[src/rtl/regport_pkg.sv]
// Shared definitions for the register-file read-port arbiter.
//   N_REQ  : number of requesters sharing the port (fixed, 2-bit mux select)
//   ADDR_W : register address width
//   DATA_W : read data width
//   state_t: arbiter state (IDLE: nobody owns the port, OWN: owner may read)
//   onehot_sel(): index to one-hot requester vector
package regport_pkg;

  localparam int unsigned N_REQ  = 4;
  localparam int unsigned ADDR_W = 5;
  localparam int unsigned DATA_W = 32;
  localparam int unsigned SEL_W  = 2;

  typedef enum logic {
    IDLE = 1'b0,
    OWN  = 1'b1
  } state_t;

  function automatic logic [N_REQ-1:0] onehot_sel(input logic [SEL_W-1:0] idx);
    logic [N_REQ-1:0] v;
    v      = '0;
    v[idx] = 1'b1;
    return v;
  endfunction

endpackage

[src/rtl/regport_arbiter_if.sv]
// Bundle of the requester-side and register-file-side signals of the read
// port arbiter.
//   req      : per-requester read request (level, held until served)
//   addr     : packed requester addresses, requester i at [i*ADDR_W +: ADDR_W]
//   gnt      : one-hot, read issued for requester i this cycle
//   rf_sel   : select for the external 32-bit 4:1 data mux (current owner)
//   rf_addr  : address driven to the register file
//   rf_rdata : combinational read data returned by the register file
//   rdata    : registered read data
//   rvalid   : one-hot pulse, rdata belongs to requester i
//   busy     : arbiter currently has an owner
// Modports: slave = arbiter side, master = requesters + register file side.
interface regport_arbiter_if;
  import regport_pkg::*;

  logic [N_REQ-1:0]        req;
  logic [N_REQ*ADDR_W-1:0] addr;
  logic [N_REQ-1:0]        gnt;
  logic [SEL_W-1:0]        rf_sel;
  logic [ADDR_W-1:0]       rf_addr;
  logic [DATA_W-1:0]       rf_rdata;
  logic [DATA_W-1:0]       rdata;
  logic [N_REQ-1:0]        rvalid;
  logic                    busy;

  modport slave (
    input  req, addr, rf_rdata,
    output gnt, rf_sel, rf_addr, rdata, rvalid, busy
  );

  modport master (
    output req, addr, rf_rdata,
    input  gnt, rf_sel, rf_addr, rdata, rvalid, busy
  );

endinterface

[src/rtl/regport_arbiter_rr_pick4.sv]
// Combinational round-robin picker for four requesters.
//   req : request vector
//   ptr : highest-priority index for this pick
//   any : at least one request present
//   idx : first requesting index scanning ptr, ptr+1, ... (mod 4)
module rr_pick4 (
  input  logic [3:0] req,
  input  logic [1:0] ptr,
  output logic       any,
  output logic [1:0] idx
);

  logic [1:0] cand [4];
  logic [3:0] hit;

  // cand[k] is the k-th index in scan order; 2-bit add wraps mod 4.
  generate
    for (genvar gi = 0; gi < 4; gi++) begin : g_cand
      assign cand[gi] = ptr + 2'(gi);
      assign hit[gi]  = req[cand[gi]];
    end
  endgenerate

  // Scan from the back so the earliest hit in scan order wins.
  always_comb begin
    idx = ptr;
    for (int k = 3; k >= 0; k--) begin
      if (hit[k]) idx = cand[k];
    end
  end

  assign any = |req;

endmodule

[src/rtl/regport_arbiter.sv]
// Round-robin arbiter sharing one register-file read port among four
// requesters. Drives the select of the external 32-bit 4:1 data mux and the
// owner's register address, registers the returned data and pulses a
// per-requester valid one cycle after each issued read. Ownership lasts at
// most MAX_HOLD consecutive reads, then passes on without an idle cycle.
//   clk   : clock
//   reset : asynchronous active-high reset
//   bus   : regport_arbiter_if slave modport (see interface header)
// Parameter MAX_HOLD (1..15): max consecutive reads per ownership.
module regport_arbiter
  import regport_pkg::*;
#(
  parameter int unsigned MAX_HOLD = 4
) (
  input  logic             clk,
  input  logic             reset,
  regport_arbiter_if.slave bus
);

  localparam logic [3:0] HOLD_LIM = 4'(MAX_HOLD);

  state_t            state_reg;
  logic [SEL_W-1:0]  owner_reg;
  logic [SEL_W-1:0]  rr_ptr_reg;
  logic [3:0]        hold_cnt_reg;
  logic [DATA_W-1:0] rdata_reg;
  logic [N_REQ-1:0]  rvalid_reg;

  logic [ADDR_W-1:0] addr_arr [N_REQ];
  logic              own_req;
  logic              issue;
  logic              last_read;
  logic              release_own;
  logic [SEL_W-1:0]  pick_ptr;
  logic              pick_any;
  logic [SEL_W-1:0]  pick_idx;

  generate
    for (genvar gi = 0; gi < N_REQ; gi++) begin : g_addr
      assign addr_arr[gi] = bus.addr[gi*ADDR_W +: ADDR_W];
    end
  endgenerate

  assign own_req     = bus.req[owner_reg];
  assign issue       = (state_reg == OWN) && own_req;
  assign last_read   = issue && ((hold_cnt_reg + 4'd1) == HOLD_LIM);
  assign release_own = (state_reg == OWN) && (!own_req || last_read);

  // While owning, the picker only matters on a release edge, where the scan
  // must already start after the owner so the handoff needs no extra cycle.
  // A lone requester wraps back to itself and re-wins immediately.
  assign pick_ptr = (state_reg == OWN) ? owner_reg + 2'd1 : rr_ptr_reg;

  rr_pick4 u_pick (
    .req (bus.req),
    .ptr (pick_ptr),
    .any (pick_any),
    .idx (pick_idx)
  );

  assign bus.gnt     = issue ? onehot_sel(owner_reg) : '0;
  assign bus.rf_sel  = owner_reg;
  assign bus.rf_addr = addr_arr[owner_reg];
  assign bus.rdata   = rdata_reg;
  assign bus.rvalid  = rvalid_reg;
  assign bus.busy    = (state_reg == OWN);

  always_ff @(posedge clk or posedge reset) begin
    if (reset) begin
      state_reg    <= IDLE;
      owner_reg    <= '0;
      rr_ptr_reg   <= '0;
      hold_cnt_reg <= '0;
      rdata_reg    <= '0;
      rvalid_reg   <= '0;
    end else begin
      rvalid_reg <= '0;
      case (state_reg)
        IDLE: begin
          if (pick_any) begin
            state_reg    <= OWN;
            owner_reg    <= pick_idx;
            hold_cnt_reg <= '0;
          end
        end
        OWN: begin
          if (issue) begin
            rdata_reg    <= bus.rf_rdata;
            rvalid_reg   <= onehot_sel(owner_reg);
            hold_cnt_reg <= hold_cnt_reg + 4'd1;
          end
          if (release_own) begin
            rr_ptr_reg   <= owner_reg + 2'd1;
            hold_cnt_reg <= '0;
            if (pick_any) begin
              owner_reg <= pick_idx;
            end else begin
              state_reg <= IDLE;
            end
          end
        end
        default: state_reg <= IDLE;
      endcase
    end
  end

endmodule

[src/flat_wrapper.sv]
// flat-port wrapper written by rule: the top's interface ports become plain ports
module regport_arbiter_flat import regport_pkg::*;
#(
  parameter int unsigned MAX_HOLD = 4
)
  (clk, reset, bus_req, bus_addr, bus_rf_rdata, bus_gnt, bus_rf_sel, bus_rf_addr, bus_rdata, bus_rvalid, bus_busy);
  regport_arbiter_if bus_i ();
  input  logic clk;
  input  logic reset;
  input wire logic [$bits(bus_i.req)-1:0] bus_req;
  input wire logic [$bits(bus_i.addr)-1:0] bus_addr;
  input wire logic [$bits(bus_i.rf_rdata)-1:0] bus_rf_rdata;
  output wire logic [$bits(bus_i.gnt)-1:0] bus_gnt;
  output wire logic [$bits(bus_i.rf_sel)-1:0] bus_rf_sel;
  output wire logic [$bits(bus_i.rf_addr)-1:0] bus_rf_addr;
  output wire logic [$bits(bus_i.rdata)-1:0] bus_rdata;
  output wire logic [$bits(bus_i.rvalid)-1:0] bus_rvalid;
  output wire logic [$bits(bus_i.busy)-1:0] bus_busy;
  assign bus_i.req = bus_req;
  assign bus_i.addr = bus_addr;
  assign bus_i.rf_rdata = bus_rf_rdata;
  assign bus_gnt = bus_i.gnt;
  assign bus_rf_sel = bus_i.rf_sel;
  assign bus_rf_addr = bus_i.rf_addr;
  assign bus_rdata = bus_i.rdata;
  assign bus_rvalid = bus_i.rvalid;
  assign bus_busy = bus_i.busy;
  regport_arbiter #(.MAX_HOLD(MAX_HOLD)) u_core (.clk(clk), .reset(reset), .bus(bus_i));
endmodule
[config.mk]
export PLATFORM = ihp-sg13g2
export DESIGN_NAME = regport_arbiter_flat
export DESIGN_NICKNAME = d
export VERILOG_FILES = /design/src/rtl/regport_pkg.sv /design/src/rtl/regport_arbiter_if.sv /design/src/rtl/regport_arbiter_rr_pick4.sv /design/src/rtl/regport_arbiter.sv /design/src/flat_wrapper.sv
export SDC_FILE = /design/constraint.sdc
export NUM_CORES = 1
export LEC_CHECK = 0
export CORE_AREA = 30 30 115 118
export CTS_BUF_LIST = sg13g2_buf_8
export DETAILED_ROUTE_END_ITERATION = 16
export DIE_AREA = 0 0 145 148
export DONT_BUFFER_PORTS = 1
export PLACE_DENSITY = 0.79
export SLEW_MARGIN = 40
export SYNTH_ARGS = -nofsm -noshare
export SYNTH_HDL_FRONTEND = slang
export SYNTH_HIERARCHICAL = 1
export SYNTH_SLANG_ARGS = --single-unit
[constraint.sdc]
create_clock -name clk -period 1.3 [get_ports clk]
set_input_delay 0.195 -clock clk [delete_from_list [all_inputs] [get_ports clk]]
set_output_delay 0.195 -clock clk [all_outputs]
set_load 0.05 [all_outputs]
Word level (Yosys, flattened, before mapping)
Index checks and enable logic that the tools add are counted.
- register bits after elaboration: 45
- bits of input ports: 58
- output and inout port bits: 48
- word-level logic and storage cells: 66
- add/sub/neg operators: 5
- $lt $le $gt $ge: 7
- equality and inequality tests: 4
- muxes and demuxes: 32
- bitwise operators: 2
- reductions and logical operators: 10
- operators by type and width (operator ; number):
    $mux W4 ; 5
    $lt A2 B3 Y1 const B ; 5
    $mux W2 ; 7
    $bmux W1 S2 ; 5
    $bmux W5 S2 ; 1
    $mux W5 ; 2
    $mux W1 ; 8
    $pmux W4 S2 ; 1
    $reduce_and A2 Y1 ; 3
    $add A2 B1 Y2 const B ; 2
    $add A2 B2 Y2 const B ; 2
    $add A4 B1 Y4 const B ; 1
    $eq A4 B3 Y1 const B ; 1
    $logic_and A1 B1 Y1 ; 4
    $pmux W2 S2 ; 1
    $reduce_or A4 Y1 ; 1
    $ge A3 B3 Y1 const B ; 1
    $ne A3 B3 Y1 const B ; 1
    $not A2 Y3 ; 1
    $demux W1 S2 ; 1
    $ge A2 B1 Y1 const B ; 1
    $ne A2 B1 Y1 const B ; 1
    $ne A2 B2 Y1 const B ; 1
    $pmux W1 S2 ; 1
    3 further kinds ; 3

Depth between registers and ports, before layout
Gate-level depths: netlist (run 1).
- depth in word-level cells: 12
- mapped depth: 9
- mapped depth without buffers: 8

By module
Netlist (run 1), hierarchy kept.
- by module, submodules not included (module ; times used ; cells an instance ; area each (um^2) ; seq. area each (um^2)):
    regport_arbiter ; 1 ; 142 ; 3675.9 ; 2204.5
    rr_pick4 ; 1 ; 18 ; 172.4 ; 0.0

Least setup slack after synthesis (run 1)
Ideal clock, no wire load.
- path type: register to register
- start: register u_core.owner_reg[0] (netlist: u_core/bus.rf_sel[0])
- end: register u_core.owner_reg[1] (netlist: u_core/bus.rf_sel[1])
- setup time: 0.127 ns
- arrival: 1.322 ns
- required time: 1.173 ns
- slack: -0.149 ns
- cell stages (with the launch flop): 10
- buffers on the path: 1
- period minus slack after synthesis: 1.449 ns
- cells stage by stage: dfrbpq_1 buf_1 xor2_1 mux2_1 or3_2 nand4_1 nand2_1 and2_1 o21ai_1 o21ai_1
- longest elaborated chain between the ends: 12
- elaborated cells on any way between the ends: 28
- those cells by class: 4 x add/sub; 1 x eq/ne; 18 x mux; 5 x reduce/logical
- RTL lines (element ; line ; text):
    start, declared ; regport_arbiter.sv:23 ; logic [SEL_W-1:0] owner_reg;
    start signal, assigned ; regport_arbiter.sv:82 ; owner_reg <= pick_idx;
    start signal, assigned ; regport_arbiter.sv:96 ; owner_reg <= pick_idx;
    $add A2 B1 Y2 (*) ; regport_arbiter.sv:52 ; assign pick_ptr = (state_reg == OWN) ? owner_reg + 2'd1 : rr_ptr_reg;
    $mux W2 (*) ; regport_arbiter.sv:52 ;
    net u_core.pick_ptr[1] ; regport_arbiter.sv:34 ; logic [SEL_W-1:0] pick_ptr;
    $add A2 B2 Y2 ; regport_arbiter_rr_pick4.sv:19 ; assign cand[gi] = ptr + 2'(gi);
    $bmux W1 S2 ; regport_arbiter_rr_pick4.sv:20 ; assign hit[gi] = req[cand[gi]];
    $mux W1 (implied by the code) ; regport_arbiter_rr_pick4.sv:20 ;
    $mux W2 (3 in a row) ; regport_arbiter_rr_pick4.sv:28 ; if (hit[k]) idx = cand[k];
    $mux W2 (*) ; regport_arbiter_rr_pick4.sv:28 ;
    net u_core.pick_idx[1] ; regport_arbiter.sv:36 ; logic [SEL_W-1:0] pick_idx;
    $mux W2 (*) ; regport_arbiter.sv:80, regport_arbiter.sv:95 ;
    $mux W2 ; regport_arbiter.sv:92 ; if (release_own) begin
    $pmux W2 S2 (*) ; regport_arbiter.sv:78 ; case (state_reg)
The timed path passes the listed nets; every way through them passes the cells marked *. The select of a mux whose other input is x is not followed.
A chain may end at the register's enable or synchronous reset.

Worst setup path in the final report (run 1)
- start: register u_core.owner_reg[0] (netlist: u_core/bus.rf_sel[0])
- end: register u_core.rdata_reg[3] (netlist: u_core/bus.rdata[3])
- longest elaborated chain between the ends: 4
- RTL lines (element ; line ; text):
    $bmux W1 S2 ; regport_arbiter.sv:44 ; assign own_req = bus.req[owner_reg];
    $mux W1 (implied by the code) ; regport_arbiter.sv:44 ;
    $logic_and A1 B1 Y1 ; regport_arbiter.sv:45 ; assign issue = (state_reg == OWN) && own_req;
    $reduce_and A2 Y1 (no line) ; -- ;
    end signal, assigned ; regport_arbiter.sv:88 ; rdata_reg <= bus.rf_rdata;
    end, declared ; regport_arbiter.sv:26 ; logic [DATA_W-1:0] rdata_reg;
No other way between the ends. The select of a mux whose other input is x is not followed.

==> key figures, run 1 <==
Final layout
  – NumNets Final: 251
  – Final Non-Filler Cells: 198
  – Antenna cells: 0
  – Number of fillers in the final layout: 346
  – Number of flip-flops under the largest register name: 32
  – Most frequent cells in the layout: dfrbpq_1 (44), mux2_1 (39), buf_8 (15), inv_1 (13), buf_1 (11)
  – Post-route cell area: 0.00432 mm²
  – Most common cell after layout, fill and taps aside: dfrbpq_1
  – Share of cells above drive strength 1: 16.2%
  – Final core occ: 58.8%
  – Area grow syn2layout: 12.2%

Worst setup path
  – Register-to-Register Path Depth: 6
  – Worst Path Class, Setup: reg2reg
  – Worst R2R Start: u_core/bus.rf_sel[0]$_DFFE_PP0P_
  – CP Max Fanout: 8
  – Reg2reg setup slack: 0.07 ns
  – Worst EP required: 1.34 ns
  – R2R Path End: u_core/bus.rdata[3]$_DFFE_PP0P_
  – CP arrival: 1.27 ns
  – CP endpoint kind: register
  – Crit path launch type: register

Status
  – Status: completed

Routing
  – Routed length on Metal2: 4.90 mm
  – Residual DRC: 0
  – DR WL/cell: 41.7 µm
  – Metal4 wire length: 20 µm
  – Routed via count divided by cell count: 6.69
  – Drt first pass iters: 4
  – Via count: 1,325
  – Detailed Route Iter0 Violations: 47
  – Metal3 wire len: 3.33 mm
  – Total wire length: 8.25 mm
  – Detail Route Antenna Nets: 0

CTS
  – CTS max path bufs: 2
  – Cts hold-fix bufs: 0
  – Number of buffers created by CTS: 9
  – CTS root buffer: buf_8
  – Worst-skew pair later-pin latency: 0.17 ns
  – CTS sink count: 45
  – H-tree Lvls: 3
  – CTS tree: built
  – Clk slew on worst S/H paths: 0.03 ns

GRT
  – All-Layer GR Usage: 5.15%
  – Metal4 Resource Use GR: 0%
  – Metal2 Usage GRT: 13.8%
  – First-pass GRT wire length: 11.5 mm
  – Initial antenna violation count: 0
  – Pin count of the biggest net entering global routing: 9
  – Metal3 Usage GRT: 7.58%
  – Vias in the first global route: 1,364
  – Total grt overflow: 0
  – Global routing's busiest layer: Metal2

Worst hold path
  – Worst hold path stage count: 1
  – Worst hold path endpoint: u_core/bus.rdata[10]$_DFFE_PP0P_
  – Hold crit path type: in2reg
  – Worst hold start: bus_rf_rdata[10]

STA
  – Fin Hold WS: 0.157 ns
  – Final worst-path cycle share: 94.6%
  – Min cycle time layout: 1.23 ns
  – Worst-Margin Slew: 0.308 ns
  – Final hold violations: 0
  – FMAX: 813 MHz
  – Clk_skew: 0.00266 ns
  – Rel. slew slack: 87.7%
  – RSZ-0062 raised after global routing: false
  – Max-fanout violation count: 0
  – Final Max Slew Viols: 0
  – TNS Setup: 0 ns
  – Final setup violation count: 0

Flow run
  – Max Cap Viol: 0

Die
  – Ports: 106
  – Tap cells: 0
  – Die ar.: 0.0215 mm²
  – Die height: 148 µm
  – Core area: 0.00734 mm²
  – Initial Util: 52.4%
  – Row cnt: 23
  – Die Span X: 145 µm

Logic synthesis
  – Synth Instances: 160
  – Distinct cells, synth: 24
  – Mapped Area: 0.00385 mm²
  – Post-synthesis sequential area ratio: 57.3%
  – Mapped Nets: 218
  – Syn Area/Cell: 24.1 µm²
  – Seq cells post-synth: 45
  – Ys Warns: 5

Placement
  – GPL Wtd Cong: 0.564
  – HPWL after DPL: 7.15 mm
  – Placed cells: 179
  – Post-DP Area: 0.00402 mm²
  – Port bufs: 0

Power and ir drop
  – Pwr dens: 1550 mW/mm²
  – P_leak: 224 nW
  – IR drop worst, VDD: 5.10 mV
[critical path, stage by stage, from the launching register on]
cell and delay (ns):
dfrbpq_2 0.21, mux2_2 0.21, a22oi_1 0.16, buf_8 0.14, buf_8 0.09, buf_4 0.12, mux2_1 0.17
[worst max path at each step]
stage | from | to | slack (ns) | cells past startpoint
finish | u_core/bus.rf_sel[0]$_DFFE_PP0P_ | u_core/bus.rdata[3]$_DFFE_PP0P_ | 0.07 | 6
global route | u_core/bus.rf_sel[0]$_DFFE_PP0P_ | u_core/bus.rdata[3]$_DFFE_PP0P_ | 0.008 | 6
CTS | u_core/bus.rf_sel[0]$_DFFE_PP0P_ | bus_rf_addr[2] | 0.008 | 3
detailed placement | u_core/bus.rf_sel[0]$_DFFE_PP0P_ | u_core/bus.rdata[29]$_DFFE_PP0P_ | -0.003 | 5
global placement | u_core/bus.rf_sel[0]$_DFFE_PP0P_ | u_core/bus.rdata[16]$_DFFE_PP0P_ | 0.08 | 5
floorplan | u_core/bus.rf_sel[1]$_DFFE_PP0P_ | u_core/bus.rf_sel[1]$_DFFE_PP0P_ | 0.02 | 9
[metrics by stage]
stage          power [mW]  setup slack [ns]
2_1_floorplan        5.39            0.0248
3_3_place_gp         5.77            0.0755
3_5_place_dp         5.83          -0.00335
4_1_cts              6.71           0.00825
5_1_grt              6.96           0.00753
6_report             6.70            0.0699
[cells by family after synthesis]
logic type | share of synthesized area (%)
AO/OA/AOI/OAI | 4.15
XOR/XNOR | 0.754
buffers and inverters | 4.71
flip-flops | 57.3
multiplexers | 24.3
AND/OR/NAND/NOR | 8.82
[metal layers]
metal,part of all wire (%),vias to the layer above
Metal3,40,11
Metal4,0.24,2
Metal1,-,679
Metal5,0.012,-
Metal2,59,633
[final cells by class]
type,instances,area [µm²],share of cell area [%]
Multi-Input combinational cell,102,1470,33.9
Clock buffer,9,212,4.92
Timing Repair Buffer,29,363,8.40
Clock inverter,7,38.1,0.882
Inverter,6,32.7,0.756
Sequential cell,45,2210,51.1
[where the power goes]
part	switching (mW)	internal (mW)
registers	1.19	2.75
clock network	0.336	0.525
logic	0.832	1.07
[synthesized netlist by cell type]
| master | instances | area share, % |
|---|---|---|
| or3_1 | 1 | 0.33 |
| mux2_1 | 41 | 19 |
| a221oi_1 | 1 | 0.38 |
| nand2b_1 | 7 | 1.7 |
| inv_1 | 6 | 0.85 |
| mux4_1 | 5 | 5.0 |
| o21ai_1 | 9 | 2.1 |
| a21oi_1 | 3 | 0.71 |
| buf_8 | 6 | 3.7 |
| nand2_1 | 8 | 1.5 |
| buf_1 | 1 | 0.19 |
| or3_2 | 1 | 0.38 |
| or2_1 | 1 | 0.24 |
| nor2b_1 | 3 | 0.71 |
| nor2_1 | 7 | 1.3 |
| nand3b_1 | 2 | 0.66 |
| dfrbpq_1 | 45 | 57 |
| a21o_1 | 2 | 0.66 |
| nand3_1 | 3 | 0.71 |
| xor2_1 | 2 | 0.75 |
| a22oi_1 | 1 | 0.28 |
| nor2b_2 | 1 | 0.33 |
| and2_1 | 3 | 0.71 |
| nand4_1 | 1 | 0.28 |
[repair_timing]
action                     in CTS  in global routing
resized for setup               2                  6
setup endpoints to repair      10                 18
pin swaps                       0                  1
setup buffers                   0                  3
Power figures use the tool's default switching activity.
==> run 2: changes to the inputs <==
--- a/config.mk
+++ b/config.mk
@@ -10,6 +10,7 @@
 export DETAILED_ROUTE_END_ITERATION = 16
 export DIE_AREA = 0 0 145 148
 export DONT_BUFFER_PORTS = 1
+export GPL_TIMING_DRIVEN = 0
 export PLACE_DENSITY = 0.79
 export SLEW_MARGIN = 40
 export SYNTH_ARGS = -nofsm -noshare
==> key figures, run 2 (synthesis gave the netlist of run 1 again) <==
STA
  – Final worst-path cycle share: 101%
  – TNS Setup: -0.0103 ns
  – Min cycle time layout: 1.31 ns
  – Final setup violation count: 1
  – RSZ-0062 raised after global routing: true
  – FMAX: 763 MHz
  – Clk_skew: 0.00184 ns
  – Final Max Slew Viols: 0
  – Final hold violations: 0
  – Worst-Margin Slew: 0.266 ns
  – Rel. slew slack: 89.4%
  – Max-fanout violation count: 0
  – Final WS setup: -0.0103 ns

Final layout
  – Number of fillers in the final layout: 333
  – Antenna cells: 0
  – Area grow syn2layout: 17.5%
  – Share of cells above drive strength 1: 17.6%
  – NumNets Final: 258
  – Number of flip-flops under the largest register name: 32
  – Most common cell after layout, fill and taps aside: dfrbpq_1
  – Most frequent cells in the layout: dfrbpq_1 (42), mux2_1 (38), buf_1 (23), buf_8 (19), inv_1 (13)
  – Final Non-Filler Cells: 205

Worst setup path
  – CP endpoint kind: output port
  – Worst Path Class, Setup: reg2out
  – CP Max Fanout: 7
  – Worst EP required: 1.11 ns
  – Crit path launch type: register
  – CP arrival: 1.12 ns

Routing
  – Via count: 1,409
  – Residual DRC: 0
  – Routed via count divided by cell count: 6.87
  – Detail Route Antenna Nets: 0
  – Detailed Route Iter0 Violations: 108
  – Total wire length: 9.31 mm
  – DR WL/cell: 45.4 µm
  – Drt first pass iters: 4

Worst hold path
  – Hold crit path type: in2reg

CTS
  – H-tree Lvls: 3
  – Number of buffers created by CTS: 9
  – Clk slew on worst S/H paths: 0.03 ns
  – Worst-skew pair later-pin latency: 0.17 ns
  – CTS root buffer: buf_8
  – CTS sink count: 45
  – CTS tree: built
  – CTS max path bufs: 2

Die
  – Die height: 148 µm
  – Die Span X: 145 µm
  – Initial Util: 52.4%
  – Die ar.: 0.0215 mm²
  – Tap cells: 0
  – Core area: 0.00734 mm²
  – Ports: 106
  – Row cnt: 23

GRT
  – Pin count of the biggest net entering global routing: 9
  – First-pass GRT wire length: 12.8 mm
  – Vias in the first global route: 1,425
  – Total grt overflow: 0
  – All-Layer GR Usage: 5.79%
  – Initial antenna violation count: 0

Flow run
  – Max Cap Viol: 0

Status
  – Status: finished with violations
  – Violated checks: negative setup slack

Power and ir drop
  – Tot Pwr: 7.07 mW
  – Pwr dens: 1560 mW/mm²
  – IR drop worst, VDD: 10.4 mV
  – P_leak: 217 nW

Placement
  – HPWL after DPL: 7.64 mm
  – Placed cells: 174
  – GPL Wtd Cong: 0.561
  – Port bufs: 0
run 2: changes by cell type in the layout (fill, tap and decap cells not counted):
cell | previous run | this run
nand2_1 | 8 | 6
buf_4 | 6 | 0
nor2_2 | 0 | 4
mux2_1 | 39 | 38
dfrbpq_2 | 1 | 3
buf_16 | 0 | 3
buf_2 | 6 | 0
nand2_2 | 0 | 2
buf_8 | 15 | 19
nor2_1 | 7 | 3
dfrbpq_1 | 44 | 42
mux2_2 | 2 | 3
buf_1 | 11 | 23
run 2: layer usage:
layer	routed length [µm]	share of wire [%]	track usage [%]
Metal3	3600	39	8.01
Metal5	1	0.011	0
Metal2	5530	59	16.2
Metal4	177	1.9	0
run 2: path summary, 6_finish.rpt:
| check | cells past startpoint | end | slack, ns | from |
|---|---|---|---|---|
| max | 4 | bus_rf_addr[3] | -0.01 | u_core/bus.rf_sel[1]$_DFFE_PP0P_ |
| min | 1 | u_core/bus.rdata[31]$_DFFE_PP0P_ | 0.15 | bus_rf_rdata[31] |
| max reg2reg | 7 | u_core/bus.rdata[19]$_DFFE_PP0P_ | 0 | u_core/bus.rf_sel[0]$_DFFE_PP0P_ |
| min reg2reg | 1 | u_core/rr_ptr_reg[1]$_DFFE_PP0P_ | 0.32 | u_core/rr_ptr_reg[1]$_DFFE_PP0P_ |
| max in group asynchronous | 4 | u_core/bus.rdata[28]$_DFFE_PP0P_ | 0.39 | reset |
| min in group asynchronous | 2 | u_core/bus.rdata[25]$_DFFE_PP0P_ | 0.32 | reset |
run 2: area by class of cell:
type	count	area [µm²]	share of cell area, %
inverter	6	32.7	0.722
buffer	7	165	3.65
sequential	45	2210	48.9
clock inverter	7	38.1	0.843
clock buffer	9	212	4.70
timing repair buffer	29	374	8.27
multi-input combinational	102	1490	32.9
run 2: report_power, final:
part	switching [mW]	internal [mW]
logic	0.894	1.29
registers	1.25	2.75
clock network	0.354	0.525
total	2.50	4.57
run 2: critical path: stages, from the launching register on:
cell      delay, ns
dfrbpq_2       0.27
buf_8          0.12
buf_16         0.07
buf_1          0.10
mux4_1         0.38
run 2: per-stage QoR:
stage / util [%] / hold slack [ns] / setup slack, ns / cell area [µm²]
floorplan: - / 0.299 / 0.0248 / 3850
global placement: 52.4 / 0.310 / -0.0994 / 3850
detailed placement: 53.8 / 0.313 / -0.665 / 3950
CTS: 60.8 / 0.139 / 0.00305 / 4460
global route: 61.6 / 0.133 / -0.0563 / 4520
finish: 61.6 / 0.150 / -0.0103 / 4520
run 2: repair_timing:
item | in CTS | in global routing
hold buffers | 0 | 0
setup endpoints to repair | 50 | 29
pin swaps | 5 | 5
resized for setup | 32 | 5
setup buffers | 9 | 7
